<file path="src/rtl/head_pkg.sv">
// Shared definitions for the row-op head sequencer: opcodes, FPU op codes,
// instruction field extraction and FSM state codes.
package head_pkg;

   localparam logic [3:0] OP_HALT = 4'd0;
   localparam logic [3:0] OP_ADD  = 4'd1;
   localparam logic [3:0] OP_MUL  = 4'd2;
   localparam logic [3:0] OP_SUB  = 4'd3;
   localparam logic [3:0] OP_COPY = 4'd4;

   localparam logic [1:0] FPU_ADD = 2'd0;
   localparam logic [1:0] FPU_MUL = 2'd1;
   localparam logic [1:0] FPU_SUB = 2'd2;

   typedef logic [3:0] state_t;

   localparam state_t S_IDLE   = 4'd0;
   localparam state_t S_FETCH  = 4'd1;
   localparam state_t S_DECODE = 4'd2;
   localparam state_t S_RD_A   = 4'd3;
   localparam state_t S_RD_B   = 4'd4;
   localparam state_t S_CAPA   = 4'd5;
   localparam state_t S_ISSUE  = 4'd6;
   localparam state_t S_WAIT   = 4'd7;
   localparam state_t S_WB     = 4'd8;
   localparam state_t S_DONE   = 4'd9;

   function automatic logic [3:0] instr_op(input logic [15:0] instr);
      return instr[15:12];
   endfunction

   function automatic logic [3:0] instr_dst(input logic [15:0] instr);
      return instr[11:8];
   endfunction

   function automatic logic [3:0] instr_ra(input logic [15:0] instr);
      return instr[7:4];
   endfunction

   function automatic logic [3:0] instr_rb(input logic [15:0] instr);
      return instr[3:0];
   endfunction

   function automatic logic [1:0] fpu_code(input logic [3:0] op);
      case (op)
         OP_MUL:  return FPU_MUL;
         OP_SUB:  return FPU_SUB;
         default: return FPU_ADD;
      endcase
   endfunction

endpackage

</file>
<file path="src/rtl/head_rowop_seq.sv">
// Row-wise FP32 instruction sequencer: fetches instructions, streams row elements
// through an external FPU and writes results back to the weight memory.
module head_rowop_seq
   import head_pkg::*;
#(
   parameter int IMEM_AW = 4,
   parameter int ROWS    = 4,
   parameter int COLS    = 4,
   parameter int DATA_W  = 32,
   parameter int WMEM_AW = $clog2(ROWS*COLS)
) (
   input  logic               clk,
   input  logic               rst,
   input  logic               start,
   output logic               busy,
   output logic               done,
   output logic               err,
   output logic [IMEM_AW-1:0] imem_addr,
   input  logic [15:0]        imem_rdata,
   output logic [WMEM_AW-1:0] wmem_addr,
   output logic               wmem_we,
   output logic [DATA_W-1:0]  wmem_wdata,
   input  logic [DATA_W-1:0]  wmem_rdata,
   output logic               fpu_req_valid,
   input  logic               fpu_req_ready,
   output logic [1:0]         fpu_op,
   output logic [DATA_W-1:0]  fpu_a,
   output logic [DATA_W-1:0]  fpu_b,
   input  logic               fpu_rsp_valid,
   input  logic [DATA_W-1:0]  fpu_rsp_data
);

   localparam int COL_W = (COLS > 1) ? $clog2(COLS) : 1;
   localparam logic [IMEM_AW-1:0] PC_LAST  = '1;
   localparam logic [COL_W-1:0]   COL_LAST = COL_W'(COLS - 1);

   state_t              state;
   logic [IMEM_AW-1:0]  pc;
   logic [COL_W-1:0]    col;
   logic [15:0]         instr;
   logic [DATA_W-1:0]   a_q;
   logic [DATA_W-1:0]   b_q;
   logic [DATA_W-1:0]   res_q;
   logic                issue_first;
   logic                err_q;

   logic [3:0]          dec_op;
   logic                dec_bad;

   function automatic logic row_ok(input logic [3:0] row);
      return int'(row) < ROWS;
   endfunction

   function automatic logic [WMEM_AW-1:0] elem_addr(input logic [3:0] row,
                                                    input logic [COL_W-1:0] c);
      return WMEM_AW'(int'(row) * COLS + int'(c));
   endfunction

   // COPY never touches the B row, so an out-of-range B field is harmless there.
   assign dec_op  = instr_op(imem_rdata);
   assign dec_bad = (dec_op > OP_COPY) || !row_ok(instr_dst(imem_rdata)) ||
                    !row_ok(instr_ra(imem_rdata)) ||
                    ((dec_op != OP_COPY) && !row_ok(instr_rb(imem_rdata)));

   always_ff @(posedge clk) begin
      if (rst) begin
         state       <= S_IDLE;
         pc          <= '0;
         col         <= '0;
         instr       <= '0;
         a_q         <= '0;
         b_q         <= '0;
         res_q       <= '0;
         issue_first <= 1'b0;
         err_q       <= 1'b0;
      end else begin
         case (state)
            S_IDLE: begin
               if (start) begin
                  state <= S_FETCH;
                  pc    <= '0;
                  col   <= '0;
                  err_q <= 1'b0;
               end
            end
            S_FETCH: state <= S_DECODE;
            S_DECODE: begin
               instr <= imem_rdata;
               col   <= '0;
               if (dec_op == OP_HALT) begin
                  state <= S_DONE;
               end else if (dec_bad) begin
                  err_q <= 1'b1;
                  state <= S_DONE;
               end else begin
                  state <= S_RD_A;
               end
            end
            S_RD_A: state <= (instr_op(instr) == OP_COPY) ? S_CAPA : S_RD_B;
            S_RD_B: begin
               a_q         <= wmem_rdata;
               issue_first <= 1'b1;
               state       <= S_ISSUE;
            end
            S_CAPA: begin
               res_q <= wmem_rdata;
               state <= S_WB;
            end
            // B arrives on the first ISSUE cycle and is held in b_q for any stall.
            S_ISSUE: begin
               issue_first <= 1'b0;
               if (issue_first) b_q <= wmem_rdata;
               if (fpu_req_ready) state <= S_WAIT;
            end
            S_WAIT: begin
               if (fpu_rsp_valid) begin
                  res_q <= fpu_rsp_data;
                  state <= S_WB;
               end
            end
            S_WB: begin
               if (col != COL_LAST) begin
                  col   <= col + COL_W'(1);
                  state <= S_RD_A;
               end else begin
                  pc    <= pc + IMEM_AW'(1);
                  state <= (pc == PC_LAST) ? S_DONE : S_FETCH;
               end
            end
            S_DONE:  state <= S_IDLE;
            default: state <= S_IDLE;
         endcase
      end
   end

   always_comb begin
      wmem_addr = '0;
      case (state)
         S_RD_A:          wmem_addr = elem_addr(instr_ra(instr), col);
         S_RD_B, S_ISSUE: wmem_addr = elem_addr(instr_rb(instr), col);
         S_WB:            wmem_addr = elem_addr(instr_dst(instr), col);
         default:         wmem_addr = '0;
      endcase
   end

   assign imem_addr     = pc;
   assign wmem_we       = (state == S_WB);
   assign wmem_wdata    = wmem_we ? res_q : '0;
   assign fpu_req_valid = (state == S_ISSUE);
   assign fpu_op        = fpu_code(instr_op(instr));
   assign fpu_a         = a_q;
   assign fpu_b         = issue_first ? wmem_rdata : b_q;
   assign busy          = (state != S_IDLE) && (state != S_DONE);
   assign done          = (state == S_DONE);
   assign err           = err_q;

endmodule

</file>
<file path="config.mk">
export PLATFORM = ihp-sg13g2
export DESIGN_NAME = head_rowop_seq
export DESIGN_NICKNAME = d
export VERILOG_FILES = /design/src/rtl/head_pkg.sv /design/src/rtl/head_rowop_seq.sv
export SDC_FILE = /design/constraint.sdc
export NUM_CORES = 1
export LEC_CHECK = 0
export BUFFER_PORTS_ARGS = -buffer_cell sg13g2_buf_4
export CELL_PAD_IN_SITES_DETAIL_PLACEMENT = 1
export CELL_PAD_IN_SITES_GLOBAL_PLACEMENT = 2
export CORE_MARGIN = 20
export CORE_UTILIZATION = 34
export DETAILED_ROUTE_END_ITERATION = 16
export PLACE_DENSITY_LB_ADDON = 0.1
export RECOVER_POWER = 50
export SYNTH_ARGS = -nofsm -noshare
export SYNTH_HDL_FRONTEND = slang
export SYNTH_SLANG_ARGS = --single-unit
export TNS_END_PERCENT = 5
</file>
<file path="constraint.sdc">
create_clock -name clk -period 1.4 [get_ports clk]
set_input_delay 0.35 -clock clk [delete_from_list [all_inputs] [get_ports clk]]
set_output_delay 0.35 -clock clk [all_outputs]
set_load 0.005 [all_outputs]
</file>
<file path="ihp-sg13g2_excerpts/config.mk">
# From ihp-sg13g2/config.mk (excerpt)
# A value set with ?= is a default, which the design's own settings replace.
export DONT_USE_CELLS += \
sg13g2_lgcp_1 \
sg13g2_sighold \
sg13g2_slgcp_1 \
sg13g2_dfrbp_2
export IO_PLACER_V ?= Metal2
export IO_PLACER_H ?= Metal3
export MIN_ROUTING_LAYER    ?= Metal2
export MAX_ROUTING_LAYER    ?= Metal5
</file>
<file path="ihp-sg13g2_excerpts/tech.lef">
# From ihp-sg13g2/lef/sg13g2_tech.lef (excerpt)
LAYER Metal2
  TYPE ROUTING ;
  DIRECTION VERTICAL ;
  PITCH 0.48 ;
  WIDTH 0.20 ;
END Metal2
LAYER Metal3
  TYPE ROUTING ;
  DIRECTION HORIZONTAL ;
  PITCH 0.42 ;
  WIDTH 0.20 ;
END Metal3
LAYER Metal4
  TYPE ROUTING ;
  DIRECTION VERTICAL ;
  PITCH 0.48 ;
  WIDTH 0.20 ;
END Metal4
LAYER Metal5
  TYPE ROUTING ;
  DIRECTION HORIZONTAL ;
  PITCH 0.42 ;
  WIDTH 0.20 ;
END Metal5
# From ihp-sg13g2/lef/sg13g2_stdcell.lef (excerpt)
SITE CoreSite
  CLASS CORE ;
  SIZE 0.48 BY 3.78 ;
END CoreSite
</file>
<file path="ihp-sg13g2_excerpts/setRC.tcl">
# From ihp-sg13g2/setRC.tcl (excerpt)
# kohm/um and pF/um, for estimates until the routed wires are extracted.
set_layer_rc -layer Metal2 -resistance 2.53519E-03 -capacitance 1.69121E-04
set_layer_rc -layer Metal3 -resistance 1.54329E-03 -capacitance 1.82832E-04
set_layer_rc -layer Metal4 -resistance 6.31424E-04 -capacitance 1.66454E-04
set_layer_rc -layer Metal5 -resistance 6.84051E-04 -capacitance 8.57431E-05
set_wire_rc -signal -resistance 2.07259E-03 -capacitance 1.73072E-04
set_wire_rc -clock -resistance 2.48603E-03 -capacitance 1.44812E-04
</file>
<file path="ihp-sg13g2_excerpts/cells.lib">
/* An excerpt, not the whole library; the values are those that the flow read. It holds, for a
   selection of cell families, the type with the most total area after synthesis (run 1). It also
   covers part of the worst setup path after synthesis (run 1). Some of that path's arcs have their
   delay table, in full. Other cells, attributes and tables are omitted. */
/* ihp-sg13g2/lib/sg13g2_stdcell_typ_1p20V_25C.lib */
library (sg13g2_stdcell_typ_1p20V_25C) {
  delay_model : table_lookup;
  capacitive_load_unit (1,pf);
  leakage_power_unit : "1pW";
  time_unit : "1ns";
  voltage_unit : "1V";
  nom_temperature : 25;
  nom_voltage : 1.2;
  operating_conditions (sg13g2_stdcell_typ_1p20V_25C) {
    process : 1;
    temperature : 25;
    voltage : 1.2;
  }
  lu_table_template (TIMING_DELAY_7x7ds1) {
    variable_1 : input_net_transition;
    variable_2 : total_output_net_capacitance;
  }
  cell (sg13g2_buf_2) {
    area : 9.072;
    pin (X) {
      direction : "output";
      function : "A";
      max_capacitance : 0.6;
      timing () {
        related_pin : "A";
        timing_sense : positive_unate;
        timing_type : combinational;
        cell_fall (TIMING_DELAY_7x7ds1) {
          index_1 ("0.0186, 0.0966, 0.174, 0.3294, 0.6408, 1.263, 2.5074");
          index_2 ("0.001, 0.0468, 0.078, 0.1296, 0.216, 0.36, 0.6");
          values ( \
            "0.0610477, 0.122568, 0.157706, 0.215185, 0.311077, 0.470558, 0.736255", \
            "0.0973287, 0.160149, 0.195372, 0.252816, 0.348678, 0.508213, 0.773823", \
            "0.121182, 0.185907, 0.221283, 0.278717, 0.374545, 0.533945, 0.799671", \
            "0.154834, 0.224317, 0.259635, 0.317004, 0.4127, 0.572011, 0.837483", \
            "0.200369, 0.278554, 0.314848, 0.371552, 0.466412, 0.625818, 0.890958", \
            "0.25536, 0.348347, 0.386094, 0.442896, 0.537948, 0.696205, 0.961124", \
            "0.323575, 0.436744, 0.478766, 0.539276, 0.635419, 0.794093, 1.05872" \
          );
        }
      }
    }
    pin (A) {
      direction : "input";
      capacitance : 0.00261926;
    }
  }
  cell (sg13g2_dfrbpq_1) {
    area : 48.9888;
    cell_leakage_power : 510.516;
    pin (Q) {
      direction : "output";
      function : "IQ";
      max_capacitance : 0.3;
      timing () {
        related_pin : "CLK";
        timing_sense : non_unate;
        timing_type : rising_edge;
        cell_fall (TIMING_DELAY_7x7ds1) {
          index_1 ("0.0186, 0.0966, 0.174, 0.3294, 0.6408, 1.263, 2.5074");
          index_2 ("0.001, 0.0234, 0.039, 0.0648, 0.108, 0.18, 0.3");
          values ( \
            "0.154285, 0.209118, 0.243731, 0.300859, 0.396453, 0.555453, 0.820278", \
            "0.191894, 0.246853, 0.281603, 0.338701, 0.434144, 0.593605, 0.857955", \
            "0.217177, 0.272107, 0.306819, 0.363899, 0.459339, 0.618299, 0.883161", \
            "0.253708, 0.308658, 0.343414, 0.400468, 0.495945, 0.654813, 0.919667", \
            "0.304544, 0.359502, 0.394272, 0.451322, 0.546755, 0.705678, 0.97054", \
            "0.373717, 0.428682, 0.463415, 0.520528, 0.615938, 0.774976, 1.03977", \
            "0.460282, 0.51517, 0.549932, 0.607023, 0.702482, 0.861511, 1.12629" \
          );
        }
      }
    }
    pin (CLK) {
      direction : "input";
      capacitance : 0.00276968;
    }
    pin (D) {
      direction : "input";
      capacitance : 0.00141962;
    }
    pin (RESET_B) {
      direction : "input";
      capacitance : 0.00508666;
    }
    ff (IQ,IQN) {
      clear : "RESET_B'";
      clocked_on : "CLK";
      next_state : "D";
    }
  }
  cell (sg13g2_nand2_1) {
    area : 7.2576;
    cell_leakage_power : 81.2456;
    pin (Y) {
      direction : "output";
      function : "!(A*B)";
      max_capacitance : 0.3;
    }
    pin (A) {
      direction : "input";
      capacitance : 0.00288593;
    }
    pin (B) {
      direction : "input";
      capacitance : 0.00297812;
    }
  }
  cell (sg13g2_nor2_1) {
    area : 7.2576;
    cell_leakage_power : 82.9235;
    pin (Y) {
      direction : "output";
      function : "!(A+B)";
      max_capacitance : 0.3;
    }
    pin (A) {
      direction : "input";
      capacitance : 0.00304068;
    }
    pin (B) {
      direction : "input";
      capacitance : 0.00291906;
    }
  }
  cell (sg13g2_or2_1) {
    area : 9.072;
    pin (X) {
      direction : "output";
      function : "(A+B)";
      max_capacitance : 0.3;
      timing () {
        related_pin : "A";
        timing_sense : positive_unate;
        timing_type : combinational;
        cell_fall (TIMING_DELAY_7x7ds1) {
          index_1 ("0.0186, 0.0966, 0.174, 0.3294, 0.6408, 1.263, 2.5074");
          index_2 ("0.001, 0.0234, 0.039, 0.0648, 0.108, 0.18, 0.3");
          values ( \
            "0.0927283, 0.157376, 0.193404, 0.251186, 0.347438, 0.507274, 0.773598", \
            "0.122088, 0.187558, 0.223618, 0.281505, 0.377676, 0.537585, 0.803749", \
            "0.142595, 0.209748, 0.246085, 0.304107, 0.400403, 0.56034, 0.826462", \
            "0.172335, 0.242905, 0.279786, 0.338107, 0.434607, 0.594686, 0.861024", \
            "0.213307, 0.291009, 0.328787, 0.387454, 0.484162, 0.64445, 0.910705", \
            "0.26711, 0.357022, 0.396859, 0.456482, 0.553222, 0.713341, 0.979829", \
            "0.336375, 0.446058, 0.490839, 0.553883, 0.653295, 0.813734, 1.08136" \
          );
        }
      }
    }
    pin (A) {
      direction : "input";
      capacitance : 0.00246875;
    }
    pin (B) {
      direction : "input";
      capacitance : 0.00229712;
    }
  }
}
</file>
* Word-level counts from Yosys, hierarchy flattened *
Cells that the tools add are included.

storage, ports and cells
  bits in read-only memories = 0
  memories = 0
  register bits after elaboration = 124
  bits in latches = 0
  output and inout bits = 111
  RAM bits = 0

cells by class
  shift-type cells = 0
  $lt $le $gt $ge = 4
  div/mod/pow operators = 0
  add/sub/neg operators = 5
  multipliers = 0
  equality and inequality tests = 23
  reduce and logical (&&, ||, !) cells = 22
  mux-type cells = 26
  bitwise gates (word level) = 0

operators by type and width
  cell                   count
  $mux W32               3
  $pmux W32 S2           1
  $mux W4                9
  $pmux W4 S9            1
  $eq A4 B3 Y1 const B   5
  $eq A4 B2 Y1 const B   4
  $add A4 B2 Y4          3
  $eq A4 B4 Y1 const B   3
  $lt A4 B3 Y1 const B   3
  $ne A2 B2 Y1 const B   6
  $pmux W4 S3            1
  $reduce_and A3 Y1      3
  $logic_not A4 Y1       2
  $pmux W4 S2            1
  $reduce_bool A2 Y1     4
  $pmux W2 S3            1
  $add A4 B1 Y4 const B  1
  $eq A4 B1 Y1 const B   1
  $gt A4 B3 Y1 const B   1
  $mux W1                4
  $mux W2                2
  $ne A2 B1 Y1 const B   2
  $ne A4 B3 Y1 const B   1
  $ne A4 B4 Y1 const B   1
  11 further kinds       17

* Longest topological paths before layout *
Gate-level depths: netlist (run 1).

  depth in word-level cells = 8
  gate-level depth with buffers = 8
  depth with buffers taken out = 5

* Least setup slack after synthesis (run 1) *
No wires, ideal clock.

  path kind = register -> output
  start point = register state[2]
  end point = output wmem_wdata[12]
  slack = 167 ps
  arrival time = 883 ps
  buffers on the path = 4
  stages on the path, launching flop included = 8
  cell sequence = dfrbpq_1 -> buf_16 -> or2_1 -> buf_2 -> nor2_2 -> buf_2 -> buf_2 -> and2_1

between the ends
  longest elaborated chain between the ends = 2

ends and longest elaborated chain
  what                    RTL line               text
  start, declared         head_rowop_seq.sv:37   state_t state;
  start signal, assigned  head_rowop_seq.sv:99   S_RD_A: state <= (instr_op(instr) == OP_COPY) ? S_CAPA : S_RD_B;
  start signal, assigned  head_rowop_seq.sv:127  state <= (pc == PC_LAST) ? S_DONE : S_FETCH;
  $eq A4 B4 Y1            head_rowop_seq.sv:147  assign wmem_we = (state == S_WB);
  $mux W32                head_rowop_seq.sv:148  assign wmem_wdata = wmem_we ? res_q : '0;
  end, declared           head_rowop_seq.sv:22   output logic [DATA_W-1:0] wmem_wdata,

No other way between the ends.

* Worst setup path in the final report (run 1) *
  start point = register state[0]
  end point = output wmem_wdata[9]

The elaborated chain is that of the path after synthesis.

* Cells and area after synthesis (run 1), for the excerpt's cell types *
instances and area
  library cell                   count  area (sq um)
  dfrbpq_1                       118    5780.7
  nor2_1                         102    740.3
  nand2_1                        97     704.0
  buf_2                          27     244.9
  or2_1                          3      27.2
  types not in the excerpt (28)  412    4256.4
  total                          759    11753.5

* Worst setup path after synthesis (run 1), arc by arc *
No wires, ideal clock.

launch
  path kind = register -> output
  clock arrival at the launching flip-flop = 0.0000 ns

arc by arc
  library cell  timing arc  edges         slew at the input (ns)  fanout  load capacitance (pF)  cell delay (ns)  arrival at the output (ns)
  dfrbpq_1      CLK to Q    rise to fall  0.0000                  1       0.0168                 0.1839           0.1839
  buf_16        A to X      fall to fall  0.0597                  6       0.0328                 0.0884           0.2722
  or2_1         A to X      fall to fall  0.0235                  1       0.0026                 0.0991           0.3714
  buf_2         A to X      fall to fall  0.0269                  8       0.0272                 0.1002           0.4716
  nor2_2        A to Y      fall to rise  0.0538                  3       0.0072                 0.0695           0.5411
  buf_2         A to X      rise to rise  0.0640                  10      0.0288                 0.1208           0.6619
  buf_2         A to X      rise to rise  0.0700                  10      0.0259                 0.1192           0.7811
  and2_1        B to X      rise to rise  0.0646                  1       0.0050                 0.1015           0.8826

at the end point
  arrival time = 0.8826 ns
  data required time = 1.0500 ns
  slack = 0.1674 ns

==> results of run 1 <==
[final timing paths]
path	start	to	slack, ps	cells past startpoint
max	state[0]	wmem_wdata[9]	-120	6
min	imem_rdata[0]	instr[0]	150	3
max reg2reg	state[1]	state[3]	-50	14
min reg2reg	fpu_a[19]	fpu_a[19]	290	2
[metrics by stage]
stage                     std cells  setup TNS (ps)  cell area, sq um
after detailed placement       1114               0             15800
after global routing           1190          -10340             17800
after floorplan                 876               0             12600
after global placement         1114               0             15800
final                          1190           -4430             17800
after CTS                      1187           -6160             17700
[critical path, cell delays in order, from the launching register on]
cell and delay, ps:
dfrbpq_2 190, or2_1 120, nor2_2 110, buf_8 120, buf_16 80, and2_1 100
buf_8 80
[report_power, final]
group | internal [mW] | switching (mW)
clock network | 3.40 | 1.37
registers | 5.26 | 0.188
logic | 1.45 | 1.50
total | 10.1 | 3.06
[kinds of logic after synthesis]
kind of cell | after synthesis | share of synthesized area (%)
AOI/OAI and AO/OA | 105 | 8.29
DFF | 118 | 49.2
buffers and inverters | 77 | 5.99
and+or+nand+nor | 425 | 31.4
other | 1 | 0.0617
muxes | 33 | 5.09
[area by class of cell]
cell class                 instances  share of cell area, %
inverter                           7                  0.245
clock buffer                      49                   8.45
clock inverter                    10                  0.306
sequential                       118                   32.5
tie                              118                   4.81
timing repair buffer             325                   23.7
multi-input combinational        563                   30.0
[per-layer routing]
| metal | vias up | share of wire (%) | wire length [microns] | GRT usage (%) |
|---|---|---|---|---|
| Metal5 | - | 0.021 | 7 | 0 |
| Metal2 | 2943 | 54 | 18300 | 21.8 |
| Metal4 | 2 | 0.86 | 292 | 0 |
| Metal3 | 42 | 45 | 15400 | 14.4 |
| Metal1 | 3400 | - | - | - |
[cell usage in the layout, fill, tap and decap left out, types with 18 or more instances in the layout]
cell type	count
nand2_1	94
tiehi	118
buf_16	18
and2_1	34
nor3_1	68
a21oi_1	51
mux2_1	31
dlygate4sd2_1	36
nor2_1	103
dfrbpq_1	113
buf_4	151
buf_2	26
buf_8	56
and3_1	33
nand3_1	40
o21ai_1	45
buf_1	87
[state kept, by name, summed over array words and instances, names as in the netlist]
register,cells
err,1
col,2
b_q,32
state,4
res_q,32
issue_first,1
instr,10
imem_addr,4
fpu_a,32
[repair_timing]
action,in CTS,in global routing
setup buffers,14,3
hold buffers,0,0
setup endpoints to repair,70,75
hold endpoints to repair,0,0
pin swaps,5,7
resized for setup,31,27
==> impl_metrics.py, run 1 <==
metrics = {
    "die": {
        "die_w_microns": 226,
        "coreArea_sq_mm": 0.0337,
        "row_count": 48,
        "dieArea_sq_mm": 0.0510,
        "ios": 196,
        "n_tap_cell": 0,
        "die_h_microns": 226,
        "start_util_pct": 34.9,
    },
    "final_layout": {
        "diodes": 0,
        "fillCellCount": 2304,
        "area_delta_synth_final_pct": 51.4,
        "ff_latch_area_sq_mm": 0.00579,
        "fin_util_pct": 52.8,
        "nets": 1267,
        "multiInputGateArea_sq_mm": 0.00533,
        "drive_gt1_share_pct": 23.4,
    },
    "synth": {
        "ys.flop_type": "dfrbpq_1",
        "synth_area_leaders": "dfrbpq_1, nor2_1, nand2_1, nor3_1, mux2_1",
        "syn_area_per_cell_sq_um": 15.5,
        "syn_inst": 759,
        "synth_area_sq_mm": 0.0118,
        "synthDistinctLibCells": 33,
        "synth_top_area_share_pct": 49.2,
        "ys_top_cells_by_count": "dfrbpq_1, nor2_1, nand2_1",
        "yosys_warnings": 1,
        "ys_ff_latch": 118,
        "yosysMostFrequentCell": "dfrbpq_1",
        "seq_area_frac_synth_pct": 49.2,
        "synth_top_cell_by_area": "dfrbpq_1",
    },
    "critical_path": {
        "worstPathRequired_ps": 1050,
        "arrival_ps": 1170,
        "cp_max_fo": 7,
        "start_kind": "flop",
        "end_kind": "primary output",
        "critPathKind": "reg -> out",
    },
    "clocking": {
        "cts_tree": "built",
        "cts_buffer_depth": 3,
        "cts.sinks": 118,
        "numCtsBuffers": 49,
        "clkTransAtPathRegs_ps": 20,
        "cts_root_buf": "buf_8",
        "clkLatencyLatePin_ps": 370,
        "htreeDepth": 5,
    },
    "sta": {
        "rsz0062_at_grt": "true",
        "fin_crit_sh_pct": 109,
        "finClkSkew_ps": 5.82,
        "timing.final.ws_setup_ps": -124,
        "fin_crit_ps": 1520,
        "fin_hold_ws_ps": 153,
        "max_freq_mhz": 656,
        "setup_viol": 48,
        "slew_violations": 0,
        "relSlewSlack_pct": 87.7,
        "hold_viol_final": 0,
        "drv_fanout": 1,
        "tightest_slew_ps": 310,
    },
    "placement": {
        "globalplace.congestion": 0.561,
        "port-buffer-count": 195,
        "pre_cts_ws_ps": 42.7,
        "hpwl_microns": 27100,
    },
    "detailed_routing": {
        "drc_errors": 0,
        "num_vias": 6387,
        "routedWlPerCell_microns": 28.6,
        "wl_microns": 34000,
        "drt_iter0_drc": 204,
        "drtPass1Iterations": 4,
        "drt-vias-per-instance": 5.37,
        "ant_nets": 0,
    },
    "power_and_ir_drop": {
        "power_leakage_nw": 1020,
        "power_mw": 13.2,
        "ir_drop_uv": 11000,
        "power.density_mw_per_mm2": 740,
    },
    "outcome": {
        "status": "finished, violations left",
        "violations": "fanout limit, setup timing",
    },
    "global_route": {
        "antenna_found_initial": 0,
        "grt_pass1_wl_microns": 51100,
        "grt-ovfl-total": 0,
        "grt_max_degree": 17,
        "grtUsageTotal_pct": 8.85,
        "grt_pass1_vias": 7120,
    },
    "run": {
        "cap_violations": 0,
    },
    "hold_path": {
        "holdCritPathClass": "in -> reg",
    },
}
Power figures use the tool's default switching activity.
==> inputs of run 2 (changes only) <==
--- a/config.mk
+++ b/config.mk
@@ -12,7 +12,7 @@
 export CORE_UTILIZATION = 34
 export DETAILED_ROUTE_END_ITERATION = 16
 export PLACE_DENSITY_LB_ADDON = 0.1
-export RECOVER_POWER = 50
+export RECOVER_POWER = 25
 export SYNTH_ARGS = -nofsm -noshare
 export SYNTH_HDL_FRONTEND = slang
 export SYNTH_SLANG_ARGS = --single-unit
==> run 2 against run 1 <==
The flow still finishes with violations (fanout limit, setup timing). Non-clock buffer count stayed put. Critical path depth stayed put. Wire length is 0.18% lower. Cell count stayed put. Combinational power hardly changed. Register-to-register slack better by 20 ps. First-iteration DRC count is 7.4% lower. Die area stayed put. Count of clock-buffer cells in the layout stayed put. Via count is 0.17% lower. Clock power hardly changed. Largest cell class unchanged.
==> impl_metrics.py, run 2 (synthesized netlist as in run 1, its figures left out) <==
metrics = {
    "final_layout": {
        "final_common_cell": "buf_4",
        "fillCellCount": 2297,
        "area_delta_synth_final_pct": 51.9,
        "drive_gt1_share_pct": 24.4,
        "nets": 1267,
        "fin_util_pct": 53.0,
        "diodes": 0,
        "layout_common_cells": "buf_4, tiehi, dfrbpq_1, nor2_1, nand2_1",
    },
    "detailed_routing": {
        "num_vias": 6376,
        "drtPass1Iterations": 4,
        "wl_metal2_microns": 18200,
        "drc_errors": 0,
        "dr_wl_metal3_microns": 15400,
        "ant_nets": 0,
        "wl_microns": 33900,
        "drt-vias-per-instance": 5.36,
        "routedWlPerCell_microns": 28.5,
        "route.metal4.wl_microns": 275,
        "drt_iter0_drc": 189,
    },
    "clocking": {
        "numCtsBuffers": 49,
        "cts_tree": "built",
        "cts_buffer_depth": 3,
        "clkTransAtPathRegs_ps": 30,
        "clkLatencyLatePin_ps": 370,
        "cts.sinks": 118,
        "cts_root_buf": "buf_8",
        "htreeDepth": 5,
        "holdBufCountCts": 0,
    },
    "outcome": {
        "status": "finished, violations left",
        "violations": "fanout limit, setup timing",
    },
    "sta": {
        "slew_violations": 0,
        "finClkSkew_ps": 5.78,
        "setup_viol": 49,
        "timing.final.ws_setup_ps": -124,
        "hold_viol_final": 0,
        "fin_crit_ps": 1520,
        "fin_crit_sh_pct": 109,
        "relSlewSlack_pct": 87.7,
        "tightest_slew_ps": 309,
        "max_freq_mhz": 656,
        "drv_fanout": 1,
        "rsz0062_at_grt": "true",
    },
    "global_route": {
        "grt_max_degree": 17,
        "antenna_found_initial": 0,
        "grtUsageTotal_pct": 8.85,
        "grt_pass1_wl_microns": 51100,
        "grt_pass1_vias": 7120,
        "grt-ovfl-total": 0,
    },
    "power_and_ir_drop": {
        "ir_drop_uv": 11000,
        "power_leakage_nw": 1020,
        "power.density_mw_per_mm2": 740,
    },
    "critical_path": {
        "critPathKind": "reg -> out",
        "worstPathRequired_ps": 1050,
        "crit_top_cell": "buf_8",
        "critPathSlowestCell": "dfrbpq_2",
        "start_kind": "flop",
        "cp_max_fo": 7,
        "cpPeakStageDelay_ps": 190,
        "crit_family": "simple AND/OR/NAND/NOR gates",
        "critical_path_buf_inv_count": 3,
        "arrival_ps": 1170,
        "cp_cell_sequence": "or2_1 -> nor2_2 -> buf_8 -> buf_16 -> and2_1 -> buf_8",
        "end_kind": "primary output",
    },
    "die": {
        "die_h_microns": 226,
        "start_util_pct": 34.9,
        "coreArea_sq_mm": 0.0337,
        "ios": 196,
        "row_count": 48,
        "n_tap_cell": 0,
        "die_w_microns": 226,
        "dieArea_sq_mm": 0.0510,
    },
    "placement": {
        "hpwl_microns": 27100,
        "port-buffer-count": 195,
        "pre_cts_ws_ps": 42.7,
        "globalplace.congestion": 0.561,
    },
    "run": {
        "cap_violations": 0,
    },
    "hold_path": {
        "holdCritPathClass": "in -> reg",
    },
}
run 2: cell count changes in the layout (fill, tap and decap cells not counted), sizes merged:
cell	before	now
dlygate4sd2	36	32
buf	338	342
run 2: final cells by class:
| cell class | count | area (sq um) | share of cell area [%] |
|---|---|---|---|
| Clock buffer | 49 | 1500 | 8.43 |
| Sequential cell | 118 | 5790 | 32.4 |
| Multi-Input combinational cell | 563 | 5340 | 29.9 |
| Timing Repair Buffer | 325 | 4260 | 23.9 |
| Clock inverter | 10 | 54.4 | 0.305 |
| Inverter | 7 | 43.5 | 0.244 |
| Tie cell | 118 | 856 | 4.80 |
run 2: final timing paths:
kind,startpoint,end,slack (ps),depth (start not counted)
worst min register to register,fpu_a[19],fpu_a[19],290,2
worst max register to register,state[1],state[3],-30,14
worst min-delay path,imem_rdata[0],instr[0],150,3
worst max-delay path,state[0],wmem_wdata[9],-120,6
run 2: report_power, final:
group,internal [mW],switching (mW)
registers,5.26,0.189
clock network,3.40,1.37
logic,1.47,1.51
run 2: through the flow:
| stage | std cells | power, mW | area [sq um] | hold slack, ps | TNS (ps) |
|---|---|---|---|---|---|
| detailed placement | 1114 | 8.31 | 15800 | 292 | 0 |
| floorplan | 876 | 7.00 | 12600 | 278 | 0 |
| CTS | 1187 | 13.3 | 17700 | 131 | -6160 |
| global route | 1190 | 13.8 | 17900 | 120 | -9110 |
| global placement | 1114 | 8.29 | 15800 | 287 | 0 |
| finish | 1190 | 13.2 | 17900 | 152 | -4440 |
run 2: timing repair:
action | 4_1_cts | 5_1_grt
setup endpoints to repair | 70 | 75
setup buffers | 14 | 3
pin swaps | 5 | 7
resized for setup | 31 | 27
run 2: metal layers:
metal   share of wire, %  global-route usage (%)  up-vias
Metal1                 -                       -     3407
Metal5                 0                       0        -
Metal3                45                    14.4       37
Metal4              0.81                       0        0
Metal2                54                    21.8     2932
run 2: worst min-delay path, stage by stage:
cell     delay [ps]
buf_4            60
nand2_1          30
a21oi_1          50
==> inputs of run 3 (changes only) <==
--- a/config.mk
+++ b/config.mk
@@ -9,10 +9,10 @@
 export CELL_PAD_IN_SITES_DETAIL_PLACEMENT = 1
 export CELL_PAD_IN_SITES_GLOBAL_PLACEMENT = 2
 export CORE_MARGIN = 20
-export CORE_UTILIZATION = 34
+export CORE_UTILIZATION = 36
 export DETAILED_ROUTE_END_ITERATION = 16
 export PLACE_DENSITY_LB_ADDON = 0.1
-export RECOVER_POWER = 25
+export RECOVER_POWER = 50
 export SYNTH_ARGS = -nofsm -noshare
 export SYNTH_HDL_FRONTEND = slang
 export SYNTH_SLANG_ARGS = --single-unit
==> constraint.sdc (replaced) <==
create_clock -name clk -period 2 [get_ports clk]
set_input_delay 0.5 -clock clk [delete_from_list [all_inputs] [get_ports clk]]
set_output_delay 0.5 -clock clk [all_outputs]
set_load 0.005 [all_outputs]
==> run 3 against run 2 <==
Wire length shrank 3.6%. The run ends with fanout limit unresolved. Cell area decreased by 4.6%. Die area down 4.6%. Worst hold slack better by 140 ps. Largest power group unchanged. Utilization rose by 0.15 points.
==> impl_metrics.py, run 3 (synthesized netlist as in run 1, its figures left out) <==
metrics = {
    "critical_path": {
        "cp_max_fo": 8,
        "worstPathRequired_ps": 1500,
        "critPathKind": "reg -> out",
        "start_kind": "flop",
        "arrival_ps": 1350,
        "end_kind": "primary output",
    },
    "final_layout": {
        "instances_no_fill": 1156,
        "area_delta_synth_final_pct": 44.9,
        "stdcell_area_sq_mm": 0.0170,
        "drive_gt1_share_pct": 18.9,
        "diodes": 0,
        "final_common_cell": "buf_4",
        "nets": 1233,
        "layout_common_cells": "buf_4, dfrbpq_1, tiehi, nor2_1, nand2_1",
    },
    "sta": {
        "drv_fanout": 1,
        "max_freq_mhz": 540,
        "relSlewSlack_pct": 69.5,
        "hold_viol_final": 0,
        "setup_viol": 0,
        "slew_violations": 0,
        "fin_tns_setup_ps": 0,
        "fin_hold_ws_ps": 289,
        "tightest_slew_ps": 766,
        "fin_crit_ps": 1850,
        "finClkSkew_ps": 2.73,
        "rsz0062_at_grt": "false",
        "fin_crit_sh_pct": 92.7,
    },
    "clocking": {
        "clkTransAtPathRegs_ps": 20,
        "cts_root_buf": "buf_8",
        "cts_resized": 0,
        "clkLatencyLatePin_ps": 370,
        "htreeDepth": 5,
        "cts_buffer_depth": 3,
        "cts.sinks": 118,
        "holdBufCountCts": 0,
        "cts_tree": "built",
        "numCtsBuffers": 49,
        "post-cts-setup-buffer-count": 0,
    },
    "detailed_routing": {
        "num_vias": 6234,
        "drc_errors": 0,
        "wl_microns": 32700,
        "drtPass1Iterations": 5,
        "routedWlPerCell_microns": 28.3,
        "drt-vias-per-instance": 5.39,
        "ant_nets": 0,
        "drt_iter0_drc": 172,
    },
    "placement": {
        "dpl_cell_area_sq_mm": 0.0155,
        "port-buffer-count": 195,
        "placedCellCount": 1097,
        "hpwl_microns": 26000,
        "globalplace.congestion": 0.549,
    },
    "power_and_ir_drop": {
        "ir_drop_uv": 20000,
        "power.density_mw_per_mm2": 526,
        "power_mw": 8.96,
        "power_leakage_nw": 951,
    },
    "global_route": {
        "grtUsageTotal_pct": 8.99,
        "grt-ovfl-total": 0,
        "grt_max_degree": 17,
        "grt_pass1_vias": 6935,
        "grt_pass1_wl_microns": 49700,
        "antenna_found_initial": 0,
    },
    "die": {
        "dieArea_sq_mm": 0.0487,
        "start_util_pct": 36.7,
        "n_tap_cell": 0,
        "die_h_microns": 221,
        "ios": 196,
        "row_count": 47,
        "coreArea_sq_mm": 0.0321,
        "die_w_microns": 221,
    },
    "outcome": {
        "status": "finished, violations left",
        "violations": "fanout limit",
    },
    "run": {
        "cap_violations": 0,
    },
    "hold_path": {
        "holdCritPathClass": "reg -> reg",
    },
}
-- run 3: cell types whose count changed in the layout (fill, tap and decap cells not counted), moves of 4 or more --
| cell | change |
|---|---|
| buf_1 | +8 |
| buf_2 | -21 |
| buf_8 | -23 |
| dfrbpq_1 | +5 |
| dfrbpq_2 | -5 |
| dlygate4sd2_1 | +5 |
| nand2_1 | +4 |
| nand2_2 | -4 |
| nor4_1 | +4 |
| nor4_2 | -4 |
-- run 3: layer usage --
metal | GRT usage (%) | vias to the layer above | wire, microns
Metal1 | - | 3339 | -
Metal2 | 22.2 | 2843 | 17400
Metal3 | 14.6 | 52 | 14900
Metal4 | 0 | 0 | 323
Metal5 | 0 | - | 0
-- run 3: final cells by class --
| class | instances | area (sq um) |
|---|---|---|
| fillers | 2192 | 15000 |
| flip-flops and latches | 118 | 5780 |
| multi-input cells | 563 | 5240 |
| repair buffers | 291 | 3550 |
| clock buffers | 49 | 1500 |
| tie cells | 118 | 856 |
| clock inverters | 10 | 54.4 |
| inverters | 7 | 39.9 |
-- run 3: critical path, stage by stage, from the launching register on --
cell and delay (ps):
dfrbpq_1 220, nand2b_2 170, nor2_2 90, buf_4 150, buf_1 150, and2_1 120, buf_4 90
-- run 3: report_power, final --
group | internal (mW) | total, mW | switching [mW]
Sequential | 3.67 | 3.81 | 0.133
Clock | 2.38 | 3.34 | 0.956
Combinational | 0.830 | 1.82 | 0.987
Total | 6.88 | 8.96 | 2.08
-- run 3: through the flow --
step / worst slack (ps) / util [%]
final: 147 / 53.1
after global routing: 33.1 / 53.1
after CTS: 49.5 / 53.2
after detailed placement: 421 / 48.3
after floorplan: 617 / -
after global placement: 443 / 48.3
-- run 3: path summary, 6_finish.rpt --
path                            cells past startpoint  slack, ps              to       from
worst max-delay path                                6        150  wmem_wdata[18]   state[1]
worst min register to register                      2        290       fpu_a[17]  fpu_a[17]
worst min-delay path                                2        290       fpu_a[17]  fpu_a[17]
worst max register to register                      8        250        res_q[5]   state[2]
